## config.mk

```make
export PLATFORM = asap7
export DESIGN_NAME = cpu_datamem_arb
export DESIGN_NICKNAME = d
export VERILOG_FILES = /design/src/rtl/cpu_datamem_arb.sv
export SDC_FILE = /design/constraint.sdc
export NUM_CORES = 1
export LEC_CHECK = 0
export BUFFER_PORTS_ARGS = -buffer_cell BUFx4_ASAP7_75t_R
export CORE_AREA = 1 1 41.6 41.8
export CORNER = TC
export CTS_BUF_LIST = BUFx8_ASAP7_75t_R
export CTS_CLUSTER_SIZE = 14
export DETAILED_ROUTE_END_ITERATION = 8
export DIE_AREA = 0 0 42.6 42.8
export GPL_ROUTABILITY_DRIVEN = 0
export SLEW_MARGIN = 20
export SYNTH_ARGS = -nofsm -noshare
export SYNTH_HDL_FRONTEND = slang
export SYNTH_SLANG_ARGS = --single-unit
```

## constraint.sdc

```tcl
# times in ps, capacitances in fF
create_clock -name clk -period 490 [get_ports clk]
set_input_delay 24.5 -clock clk [delete_from_list [all_inputs] [get_ports clk]]
set_output_delay 24.5 -clock clk [all_outputs]
set_load 1 [all_outputs]
```

## src/rtl/cpu_datamem_arb.sv

```systemverilog
// cpu_datamem_arb
// ---------------
// Round-robin arbiter in front of the CPU data memory. It replaces the old
// fixed 3-way host/cpu/accel priority mux. Each cycle at most one requestor
// is granted and its access is forwarded to the memory. Reads are tracked
// per channel so that the returned data can be tagged with its owner.
//
// Channel map: ch0 = host loader, ch1 = CPU, ch2.. = accelerators.
//
// Parameters:
//   NCH      number of requestor channels (2..8)
//   AW       address width
//   DW       write data width
//   RDW      memory read data width (broadcast to every channel)
//   MEM_LAT  memory read latency in cycles (1..4)
//
// Ports:
//   clk, rst       clock, synchronous active-high reset
//   req            per-channel request, held until granted
//   wrt_en         per-channel write(1)/read(0) qualifier, valid with req
//   addr           flattened addresses, channel i at [i*AW +: AW]
//   wrt_data       flattened write data, channel i at [i*DW +: DW]
//   gnt            one-hot grant; a transfer happens on req[i] & gnt[i]
//   rd_valid       one-hot pulse marking the owner of rd_data this cycle
//   rd_data        read data, broadcast (passed straight through)
//   mem_addr, mem_wrt_data, mem_wrt_en, mem_rd_en   memory request side
//   mem_rd_data    read data coming back from the memory
//
// Optional feature (macro DATAMEM_ARB_HOST_PRIO_EN):
//   When defined, ch0 (host) has strict priority and never moves the
//   round-robin pointer; rotation covers ch1..NCH-1 only. When undefined,
//   ch0 rotates like every other channel.

module cpu_datamem_arb #(
  parameter int NCH     = 3,
  parameter int AW      = 16,
  parameter int DW      = 32,
  parameter int RDW     = 512,
  parameter int MEM_LAT = 1
) (
  input  logic              clk,
  input  logic              rst,
  input  logic [NCH-1:0]    req,
  input  logic [NCH-1:0]    wrt_en,
  input  logic [NCH*AW-1:0] addr,
  input  logic [NCH*DW-1:0] wrt_data,
  output logic [NCH-1:0]    gnt,
  output logic [NCH-1:0]    rd_valid,
  output logic [RDW-1:0]    rd_data,
  output logic [AW-1:0]     mem_addr,
  output logic [DW-1:0]     mem_wrt_data,
  output logic              mem_wrt_en,
  output logic              mem_rd_en,
  input  logic [RDW-1:0]    mem_rd_data
);

  localparam int PW = $clog2(NCH);

  // Round-robin pointer: channel that gets first look next cycle.
  logic [PW-1:0] rrPtr_q;
  logic [PW-1:0] rrPtr_d;

  // Result of this cycle's arbitration.
  logic          granted;
  logic [PW-1:0] winIdx;

  // Read-return tracking pipeline: one {valid, id} entry per latency stage.
  logic [MEM_LAT-1:0] trkValid_q;
  logic [PW-1:0]      trkId_q [MEM_LAT];

  // Arbitration: scan channels starting at the pointer and take the first
  // one that is requesting. Reset forces "no grant" so nothing reaches the
  // memory while the block is being cleared.
  always_comb begin
    int cand;
    int start;
    granted = 1'b0;
    winIdx  = '0;
    cand    = 0;
    start   = 0;
`ifdef DATAMEM_ARB_HOST_PRIO_EN
    if (req[0]) begin
      granted = 1'b1;
      winIdx  = '0;
    end else begin
      // The pointer is 0 only straight after reset; rotation then starts at ch1.
      start = (rrPtr_q == '0) ? 1 : int'(rrPtr_q);
      for (int k = 0; k < NCH - 1; k++) begin
        cand = start + k;
        if (cand >= NCH) cand = cand - (NCH - 1);
        if (!granted && req[cand]) begin
          granted = 1'b1;
          winIdx  = PW'(cand);
        end
      end
    end
`else
    start = int'(rrPtr_q);
    for (int k = 0; k < NCH; k++) begin
      cand = start + k;
      if (cand >= NCH) cand = cand - NCH;
      if (!granted && req[cand]) begin
        granted = 1'b1;
        winIdx  = PW'(cand);
      end
    end
`endif
    if (rst) begin
      granted = 1'b0;
      winIdx  = '0;
    end
  end

  // One-hot grant and the memory request muxed from the winning channel.
  // With no grant every memory output is held at zero.
  always_comb begin
    gnt          = '0;
    mem_addr     = '0;
    mem_wrt_data = '0;
    mem_wrt_en   = 1'b0;
    mem_rd_en    = 1'b0;
    if (granted) begin
      gnt[winIdx]  = 1'b1;
      mem_addr     = addr[int'(winIdx)*AW +: AW];
      mem_wrt_data = wrt_data[int'(winIdx)*DW +: DW];
      mem_wrt_en   = wrt_en[winIdx];
      mem_rd_en    = ~wrt_en[winIdx];
    end
  end

  // Pointer update: move just past the winner, wrapping to the start of the
  // rotation. In host-priority mode a ch0 win leaves the pointer alone.
  always_comb begin
    rrPtr_d = rrPtr_q;
    if (granted) begin
`ifdef DATAMEM_ARB_HOST_PRIO_EN
      if (winIdx != '0) begin
        rrPtr_d = (winIdx == PW'(NCH - 1)) ? PW'(1) : winIdx + PW'(1);
      end
`else
      rrPtr_d = (winIdx == PW'(NCH - 1)) ? '0 : winIdx + PW'(1);
`endif
    end
  end

  always_ff @(posedge clk) begin
    if (rst) begin
      rrPtr_q <= '0;
    end else begin
      rrPtr_q <= rrPtr_d;
    end
  end

  // Tracking pipeline advances every cycle; stage 0 captures an accepted
  // read together with its owner. Reset empties it, dropping any reads still
  // in flight so their data is never announced.
  always_ff @(posedge clk) begin
    if (rst) begin
      trkValid_q <= '0;
      for (int i = 0; i < MEM_LAT; i++) begin
        trkId_q[i] <= '0;
      end
    end else begin
      trkValid_q[0] <= mem_rd_en;
      trkId_q[0]    <= winIdx;
      for (int i = 1; i < MEM_LAT; i++) begin
        trkValid_q[i] <= trkValid_q[i-1];
        trkId_q[i]    <= trkId_q[i-1];
      end
    end
  end

  // The last stage lines up with the memory's data return. rd_valid is also
  // masked while reset is asserted.
  always_comb begin
    rd_valid = '0;
    if (trkValid_q[MEM_LAT-1] && !rst) begin
      rd_valid[trkId_q[MEM_LAT-1]] = 1'b1;
    end
  end

  assign rd_data = mem_rd_data;

endmodule

```

Word-level counts from Yosys, hierarchy flattened. Memories as Yosys holds them, arrays and structs flattened. Cells that the tools add are included.

Register bits: 3. Memory bits (writable): 2. Bits of input ports: 664. Output and inout port bits: 568. Logic and storage cells: 70. Memories: 1.

Add/sub/neg operators: 6. Magnitude comparators: 10. Eq/ne operators: 1. Shifts and indexed selects: 2. Multiplexer cells: 38. Bitwise gates (word level): 1. Reduce and logical (&&, ||, !) cells: 9.

Memory list: trkId_q (words 1, width 2, read ports 1, clocked after memory_dff 0, write ports 1, line 69) `logic [PW-1:0] trkId_q [MEM_LAT];`.

Operator list (number): 32-bit 2-to-1 mux (4); 32-bit by 4-bit less-than comparator with 1-bit output, second input constant (3); 96-bit by 8-bit variable part select with 32-bit output (1); 48-bit by 7-bit variable part select with 16-bit output (1); 1-bit 2-to-1 mux (19); 16-bit 2-to-1 mux (1); 2-bit 2-to-1 mux (6); 1-bit binary-select mux with 2-bit select (4); 3-bit by 2-bit subtractor with 4-bit output, second input constant (2); 3-bit by 2-bit greater-or-equal comparator with 1-bit output, second input constant (2); 2-bit by 3-bit less-than comparator with 1-bit output, second input constant (2); 3-bit 2-to-1 mux (2); 1-bit logical AND (5); 1-bit demux with 2-bit select (2); 2-bit by 1-bit greater-or-equal comparator with 1-bit output, second input constant (2); 2-bit by 1-bit adder with 3-bit output, second input constant (1); 2-bit by 2-bit adder with 3-bit output, second input constant (1); 1-bit logical NOT (3); 2-bit by 2-bit subtractor with 3-bit output, second input constant (1); 2-bit by 1-bit adder with 2-bit output, second input constant (1); 2-bit equality test, second input constant (1); 2-bit greater-or-equal comparator, second input constant (1); 2-bit OR reduction (1); 1-bit inverter (1).

Depth between registers and ports, before layout. Gate-level depths: netlist of run 1.

Depth after elaboration: 18. Mapped depth: 7.

Worst setup path before layout of run 1. No wires, ideal clock.

Path type: reg-to-output. From: reg rrPtr_q[0]. To: out mem_addr[10]. Arrival time: 254.2 ps. Required time: 465.5 ps. Setup slack: 211.3 ps. Stages on the path, launching flop included: 8. Path buffers: 2. Cells stage by stage: DFFHQNx1 > INVx1 > AND3x1 > OA211x2 > BUFx6f > BUFx4f > AO221x1 > OA211x2.

Longest elaborated chain between the ends: 15.

RTL lines: from (decl) (line 60) `logic [PW-1:0] rrPtr_q;`; from (signal assigned) (line 150) `rrPtr_q <= rrPtr_d;`; branches (longest 14 deep; another with 3-bit by 2-bit subtractor with 4-bit output); 16-bit 2-to-1 mux (*) (line 122) `if (granted) begin`; to (decl) (line 50) `output logic [AW-1:0] mem_addr,`.

Every way passes the cells marked *. The select of a mux whose other input is x is not followed.

Worst setup path after layout of run 1.
From: reg rrPtr_q[0]. To: out mem_wrt_data[9].

Longest elaborated chain between the ends: 15.

RTL lines: branches (longest 14 deep; another with 3-bit by 2-bit subtractor with 4-bit output); 32-bit 2-to-1 mux (*) (line 122); to (decl) (line 51) `output logic [DW-1:0] mem_wrt_data,`.

Marked as above.

==> run metrics, run 1 <==
Layout area overhead=-11.0%; pwr dens=about 2800 nW/um^2; Synth warnings=1; Synth cell types=26; die height=42.8 um; Tmin final=about 420 ps; crit-path max cell delay=68 ps; vias in the first global route=between 4000 and 5000; Hold Buf Count CTS=0; Routed WL per cell=17.1 um; cell chain of the critical path=INVx1 -> AND3x1 -> OA211x2 -> BUFx3 -> AO221x1 -> OA211x2 -> BUFx4; CTS Buf Count=3; Reg power frac=9.0%; I/O pin total=1232; status=completed; IO Port Bufs=207; Clk Latency, worst-skew pair=42 ps; worst vdd ir=0.653 mV; DRT M2 WL=1.29 mm; RSZ-0062 raised after global routing=false; Hold Crit Class=in2reg; Initial DRC Count=203; # diodes=0; Worst-path clk slew=around 9.4 ps; die width=42.6 um; die footprint=1820 um^2; slew margin rel.=43.0%; placed cells=784; Pins Over Slew Limit=0; register bit total from synthesis=5; f_max=2390 MHz; final net count=1077; first-pass GRT wire length=14.3 mm; Total Routing Usage GR=8.45%; row cnt=150; Post-CTS Setup Bufs=0; LEAKAGE=slightly below 50 nW; power share of the clock group=17.2%; initial cell density of the core=3.82%; clk_skew=0.408 ps; Mapped Nets=1399; htree depth=1; most frequent cells in the layout=207 x BUFx4, 51 x OA211x2, 50 x AND2x2; crit path launch type=flip-flop; vias=5134; Seq/Total Area, Yosys=2.32%; final setup vio count=0; TritonCTS clock tree=done; cell-internal power=0.000104 W; GRT overflow=0; DPL Wire Length=13.0 mm; core region area=1640 um^2; Root Driver=BUFx8; largest net degree at the start of global routing=49; CP max-delay cell=DFFHQNx1; final core utilization=between 3 and 4%; drt first pass iters=4; # DRC=0; maximum capacitance violations=0; commonest non-fill, non-tap cell in the layout=BUFx4; average cell area after synthesis=around 0.085 um^2; M3 WL=approximately 1.4 mm; clock tree buffer depth=2; Period Utilization, post-route=between 80% and 90%; M4 routed WL=approximately 5.6 mm; CP max FO=21; final hold violations=0; DRT antenna net count=0; Worst Path Arrival=395 ps; crit-path most repeated cell=OA211x2; Slew @ Worst Pin=182 ps; Syn Inst Count=~740; DRT Wirelength=13.5 mm; Fillers=approximately 5800; cts repair resizes=0; Net Sw Frac=between 30% and 40%; area of the mapped netlist=62.7 um^2; Net Sw Power=0.0000519 W; setup TNS=0 ps; critical path class=reg2out; final std cells w/o fill=788; Setup crit end kind=output pin; logic gate share of total power=73.7%; vias per cell=between 6 and 7; total clock sinks=5; share of cells above drive strength 1=79.9%; Critical Path RT=approximately 470 ps
==> metrics by stage <==
step	power (W)	setup WS (ps)	hold slack, ps	instance area, um^2
after floorplan	0.000142	211	21.7	62.7
final	0.000155	70.9	8.58	55.8
after global placement	0.000133	119	49.0	55.3
after global routing	0.000165	53.7	7.60	55.8
after CTS	0.000160	66.8	5.44	55.8
after detailed placement	0.000133	115	49.0	55.3
==> synthesized netlist by cell type <==
| library cell | n | share of area, % |
|---|---|---|
| AND2x2 | 50 | 7.0 |
| NOR2x1 | 3 | 0.42 |
| OA211x2 | 51 | 9.5 |
| AO32x1 | 2 | 0.37 |
| AOI21x1 | 1 | 0.19 |
| DFFHQNx1 | 5 | 2.3 |
| BUFx12f | 3 | 1.3 |
| BUFx3 | 2 | 0.28 |
| BUFx6f | 5 | 1.2 |
| AO21x1 | 1 | 0.14 |
| AO221x1 | 48 | 11 |
| AND3x1 | 5 | 0.70 |
| AO22x2 | 1 | 0.23 |
| OR4x1 | 1 | 0.16 |
| INVx3 | 2 | 0.23 |
| INVx2 | 1 | 0.093 |
| NAND2x1 | 4 | 0.56 |
| OA21x2 | 2 | 0.33 |
| OA33x2 | 1 | 0.23 |
| OAI21x1 | 1 | 0.19 |
| INVx1 | 8 | 0.56 |
| AOI221x1 | 1 | 0.33 |
| BUFx4f | 1 | 0.19 |
| MAJx3 | 1 | 0.23 |
| OR3x1 | 2 | 0.28 |
| BUFx2 | 533 | 62 |
==> final cells by class <==
cell class / count / area, um^2 / area share (%)
clock inverter: 1 / 0.0437 / 0.0783
inverter: 11 / 0.554 / 0.992
sequential: 5 / 1.46 / 2.61
timing repair buffer: 217 / 22.2 / 39.8
tap: 376 / 11.0 / 19.6
multi-input combinational: 175 / 20.0 / 35.9
clock buffer: 3 / 0.525 / 0.940
==> sequential cells by signal (all words and copies together) (netlist names) <==
signal and count:
rrPtr_q 2, trkId_q 2, trkValid_q 1
==> power groups by stage <==
stage / Combinational, W / Sequential [W] / Clock, W
floorplan: 0.000128 / 0.0000142 / 0
global placement: 0.000118 / 0.0000143 / 0
detailed placement: 0.000119 / 0.0000143 / 0
CTS: 0.000119 / 0.0000140 / 0.0000269
global route: 0.000123 / 0.0000141 / 0.0000282
finish: 0.000115 / 0.0000141 / 0.0000268
==> critical path: cells and delay by family (launching register included) <==
kind	cells	cell delay [ps]
compound gates	3	139
simple gates	1	27
buf+inv	3	105
flops	1	68
==> worst paths after layout <==
check                                 from               to  slack, ps  cells past startpoint
worst min register to register  rrPtr_q[0]       rrPtr_q[0]         88                      2
worst min-delay path                   rst       rrPtr_q[1]          9                      2
worst max register to register  rrPtr_q[0]       trkValid_q        185                      6
worst max-delay path            rrPtr_q[0]  mem_wrt_data[9]         71                      7
==> cells by family after synthesis <==
group	share of synthesized area, %
AO/OA/AOI/OAI	22.6
AND/OR/NAND/NOR	9.09
buffers and inverters	65.7
flip-flops	2.32
adder cells (fa/ha/maj)	0.232
==> layer usage <==
metal	part of all wire, %	up-vias	global-route usage [%]
M1	-	1279	-
M3	10	783	3.66
M7	0.037	-	0
M2	9.6	2021	4.45
M5	37	178	18.7
M4	41	857	19.6
M6	1.6	16	1.07
Note: power is estimated with default switching activity, not from simulation.
==> run 2, diff against run 1 <==
==> constraint.sdc (replaced) <==
# times in ps, capacitances in fF
create_clock -name clk -period 490 [get_ports clk]
set_input_delay 24.5 -clock clk [delete_from_list [all_inputs] [get_ports clk]]
set_output_delay 24.5 -clock clk [all_outputs]
set_load 0.5 [all_outputs]
==> run metrics, run 2 (synthesis results as in run 1) <==
crit path launch type=flip-flop; cts repair resizes=0; Hold Crit Class=in2reg; CTS Buf Count=3; commonest non-fill, non-tap cell in the layout=BUFx4; GRT overflow=0; largest registers=rrPtr_q x2, trkId_q x2, trkValid_q x1; status=completed; Hold Buf Count CTS=0; Period Utilization, post-route=86.1%; worst vdd ir=between 0.7 and 0.8 mV; first-pass GRT wire length=14.3 mm; DRT Wirelength=13.5 mm; Worst-path clk slew=9 ps; CP max FO=21; Post-CTS Setup Bufs=0; total clock sinks=5; pwr dens=approximately 2800 nW/um^2; DRT antenna net count=0; # DRC=0; Worst Path Arrival=roughly 400 ps; Total Routing Usage GR=approximately 8.4%; I/O pin total=1232; # diodes=0; Clk Latency, worst-skew pair=42 ps; final net count=between 1000 and 1500; core region area=1640 um^2; clock tree buffer depth=2; final hold violations=0; setup TNS=0 ps; worst hold slack=between 7 and 8 ps; Layout area overhead=-11.0%; Routed WL per cell=17.1 um; IO Port Bufs=207; final setup vio count=0; Setup crit end kind=output pin; die height=42.8 um; vias per cell=6.59; clk_skew=0.494 ps; Root Driver=BUFx8; maximum capacitance violations=0; drt first pass iters=4; placed cells=~780; vias=between 5000 and 6000; DPL Wire Length=about 13 mm; die width=approximately 43 um; slew margin rel.=between 30% and 40%; Initial DRC Count=232; f_max=2370 MHz; Final Total Pwr=0.000154 W; most frequent cells in the layout=207 x BUFx4, 51 x OA211x2, 50 x AND2x2; final core utilization=3.40%; Tmin final=approximately 420 ps; vias in the first global route=4297; Critical Path RT=466 ps; Pins Over Slew Limit=0; initial cell density of the core=3.82%; share of cells above drive strength 1=79.9%; final std cells w/o fill=about 790; htree depth=1; RSZ-0062 raised after global routing=false; row cnt=150; critical path class=reg2out; Slew @ Worst Pin=just under 200 ps; LEAKAGE=48.3 nW; largest net degree at the start of global routing=roughly 50; die footprint=1820 um^2; TritonCTS clock tree=done
## run 2: cell counts in the layout (fill, tap and decap cells not counted)
Identical to the previous run, type by type.
## run 2: final cells by class
type	instances	area, um^2
Tap cell	376	11.0
Clock buffer	3	0.525
Timing Repair Buffer	217	22.2
Sequential cell	5	1.46
Inverter	11	0.554
Multi-Input combinational cell	175	20.0
Clock inverter	1	0.0437
Fill cell	5716	1590
## run 2: final timing paths
kind	startpoint	end	slack, ps	cells after the start
max	rrPtr_q[0]	mem_wrt_data[9]	68	7
min reg2reg	rrPtr_q[0]	rrPtr_q[0]	88	2
max reg2reg	rrPtr_q[0]	trkValid_q	179	6
min	rst	rrPtr_q[0]	8	2
## run 2: layer usage
| layer | track usage (%) | wire length (um) | vias to the layer above |
|---|---|---|---|
| M7 | 0 | 5 | - |
| M6 | 1.07 | 195 | 12 |
| M5 | 18.6 | 4960 | 184 |
| M4 | 19.8 | 5670 | 862 |
| M3 | 3.65 | 1420 | 815 |
| M2 | 4.34 | 1250 | 2039 |
| M1 | - | - | 1279 |
## run 2: metrics by stage
step | area, um^2 | setup slack [ps]
final | 55.8 | 68.0
after global routing | 55.8 | 57.2
after CTS | 55.8 | 66.2
after detailed placement | 55.3 | 115
after global placement | 55.3 | 120
after floorplan | 62.7 | 213
## run 2: critical path, cell delays in order, from the launching register on
cell      delay [ps]
DFFHQNx1          68
INVx1             22
AND3x1            27
OA211x2           60
BUFx3             53
AO221x1           42
OA211x2           40
BUFx4             30
## run 2: report_power, final
group	internal, W	total, W	switching (W)
logic	0.0000694	0.000113	0.0000433
clock network	0.0000209	0.0000269	0.00000593
registers	0.0000132	0.0000141	0.000000821
total	0.000104	0.000154	0.0000501
==> run 3, diff against run 2 <==
--- a/config.mk
+++ b/config.mk
@@ -6,13 +6,16 @@
 export NUM_CORES = 1
 export LEC_CHECK = 0
 export BUFFER_PORTS_ARGS = -buffer_cell BUFx4_ASAP7_75t_R
-export CORE_AREA = 1 1 41.6 41.8
+export CELL_PAD_IN_SITES_DETAIL_PLACEMENT = 0
+export CELL_PAD_IN_SITES_GLOBAL_PLACEMENT = 1
+export CORE_AREA = 1 1 40.8 41
 export CORNER = TC
 export CTS_BUF_LIST = BUFx8_ASAP7_75t_R
 export CTS_CLUSTER_SIZE = 14
 export DETAILED_ROUTE_END_ITERATION = 8
-export DIE_AREA = 0 0 42.6 42.8
+export DIE_AREA = 0 0 41.8 42
 export GPL_ROUTABILITY_DRIVEN = 0
+export PLACE_DENSITY_LB_ADDON = 0.1
 export SLEW_MARGIN = 20
 export SYNTH_ARGS = -nofsm -noshare
 export SYNTH_HDL_FRONTEND = slang
==> run metrics, run 3 (synthesis results as in run 1) <==
status=completed; GRT overflow=0; Clk Latency, worst-skew pair=41 ps; largest registers=rrPtr_q x2, trkId_q x2, trkValid_q x1; core region area=1580 um^2; Final Total Pwr=0.000150 W; initial cell density of the core=3.98%; CP max FO=30; final setup vio count=0; total clock sinks=5; IO Port Bufs=207; die height=around 42 um; final net count=1077; Root Driver=BUFx8; critical path class=reg2out; DRT antenna net count=0; row cnt=between 100 and 150; Critical Path RT=approximately 470 ps; worst vdd ir=0.527 mV; commonest non-fill, non-tap cell in the layout=BUFx4; Total Routing Usage GR=3.48%; pwr dens=2700 nW/um^2; cts repair resizes=0; Reg2Reg Depth=7; Slew @ Worst Pin=around 170 ps; Tmin final=around 430 ps; maximum capacitance violations=0; vias per cell=roughly 6.5; Setup crit end kind=output pin; first-pass GRT wire length=6.32 mm; FF+latch area=about 1.5 um^2; Hold Buf Count CTS=0; Initial DRC Count=160; largest net degree at the start of global routing=between 40 and 50; share of cells above drive strength 1=between 70% and 80%; flop2flop setup slack=about 130 ps; Routed WL per cell=7.04 um; crit path launch type=flip-flop; CTS Buf Count=3; TritonCTS clock tree=done; Worst Path Arrival=404 ps; vias in the first global route=between 4000 and 5000; # DRC=0; Period Utilization, post-route=87.5%; Layout area overhead=-11.6%; Pins Over Slew Limit=0; Hold Crit Class=in2reg; Post-CTS Setup Bufs=0; most frequent cells in the layout=207 x BUFx4, 51 x OA211x2, 50 x AND2x2; # diodes=0; Worst-path clk slew=9 ps; DRT Wirelength=5.49 mm; RSZ-0062 raised after global routing=false; worst hold path depth=2; die width=41.8 um; vias=5040; DPL Wire Length=4.61 mm; slew margin rel.=between 40% and 50%; I/O pin total=1232; Fillers=5486; drt first pass iters=4; LEAKAGE=48.0 nW; area of the multi-input gates=20.0 um^2; clock tree buffer depth=2; setup TNS=0 ps; htree depth=1; final hold violations=0; f_max=2330 MHz; clk_skew=0.511 ps; die footprint=1760 um^2
[run 3: cell types whose count changed in the layout (fill, tap and decap cells not counted)]
cell | previous run | this run
BUFx10 | 1 | 0
BUFx3 | 7 | 8
[run 3: final cells by class]
class / instances / share of cell area [%]
Clock buffer: 3 / 0.946
Clock inverter: 1 / 0.0788
Inverter: 11 / 0.999
Multi-Input combinational cell: 175 / 36.1
Sequential cell: 5 / 2.63
Tap cell: 368 / 19.3
Timing Repair Buffer: 217 / 39.9
[run 3: power by group]
part | internal, W | total, W | switching, W
combinational | 0.0000689 | 0.000109 | 0.0000401
clock | 0.0000209 | 0.0000265 | 0.00000559
sequential | 0.0000132 | 0.0000141 | 0.000000846
total | 0.000103 | 0.000150 | 0.0000466
[run 3: per-layer routing]
metal  routed length (um)  up-vias  track usage, %  part of all wire, %
M1                      -     1279               -                    -
M5                   1100      382            3.82                   20
M7                    146        -           0.803                  2.7
M3                   1450      525            4.15                   26
M2                   1330     1985            4.58                   24
M6                    342       68            2.24                  6.2
M4                   1110      801            3.70                   20
[run 3: path summary, 6_finish.rpt]
path | from | end
setup / recovery | rrPtr_q[0] | mem_wrt_data[10]
hold / removal | rst | rrPtr_q[0]
setup reg to reg | rrPtr_q[0] | trkValid_q
hold reg to reg | rrPtr_q[0] | rrPtr_q[0]
[run 3: stage by stage]
stage | std cells | hold WS [ps] | util, % | area, um^2 | setup slack, ps
after floorplan | 735 | 21.7 | - | 62.7 | 213
after global placement | 776 | 49.0 | 3.48 | 54.9 | 84.7
after detailed placement | 776 | 49.0 | 3.48 | 54.9 | 87.4
after CTS | 780 | 10.9 | 3.52 | 55.5 | 40.8
after global routing | 780 | 11.3 | 3.52 | 55.5 | 26.9
final | 780 | 10.6 | 3.52 | 55.5 | 61.0
[run 3: worst max-delay path, stage by stage, from the launching register on]
cell and delay (ps):
DFFHQNx1 69, INVx1 22, OA211x2 66, NAND2x1 36
BUFx3 53, AO221x1 42, OA211x2 31, BUFx4 27
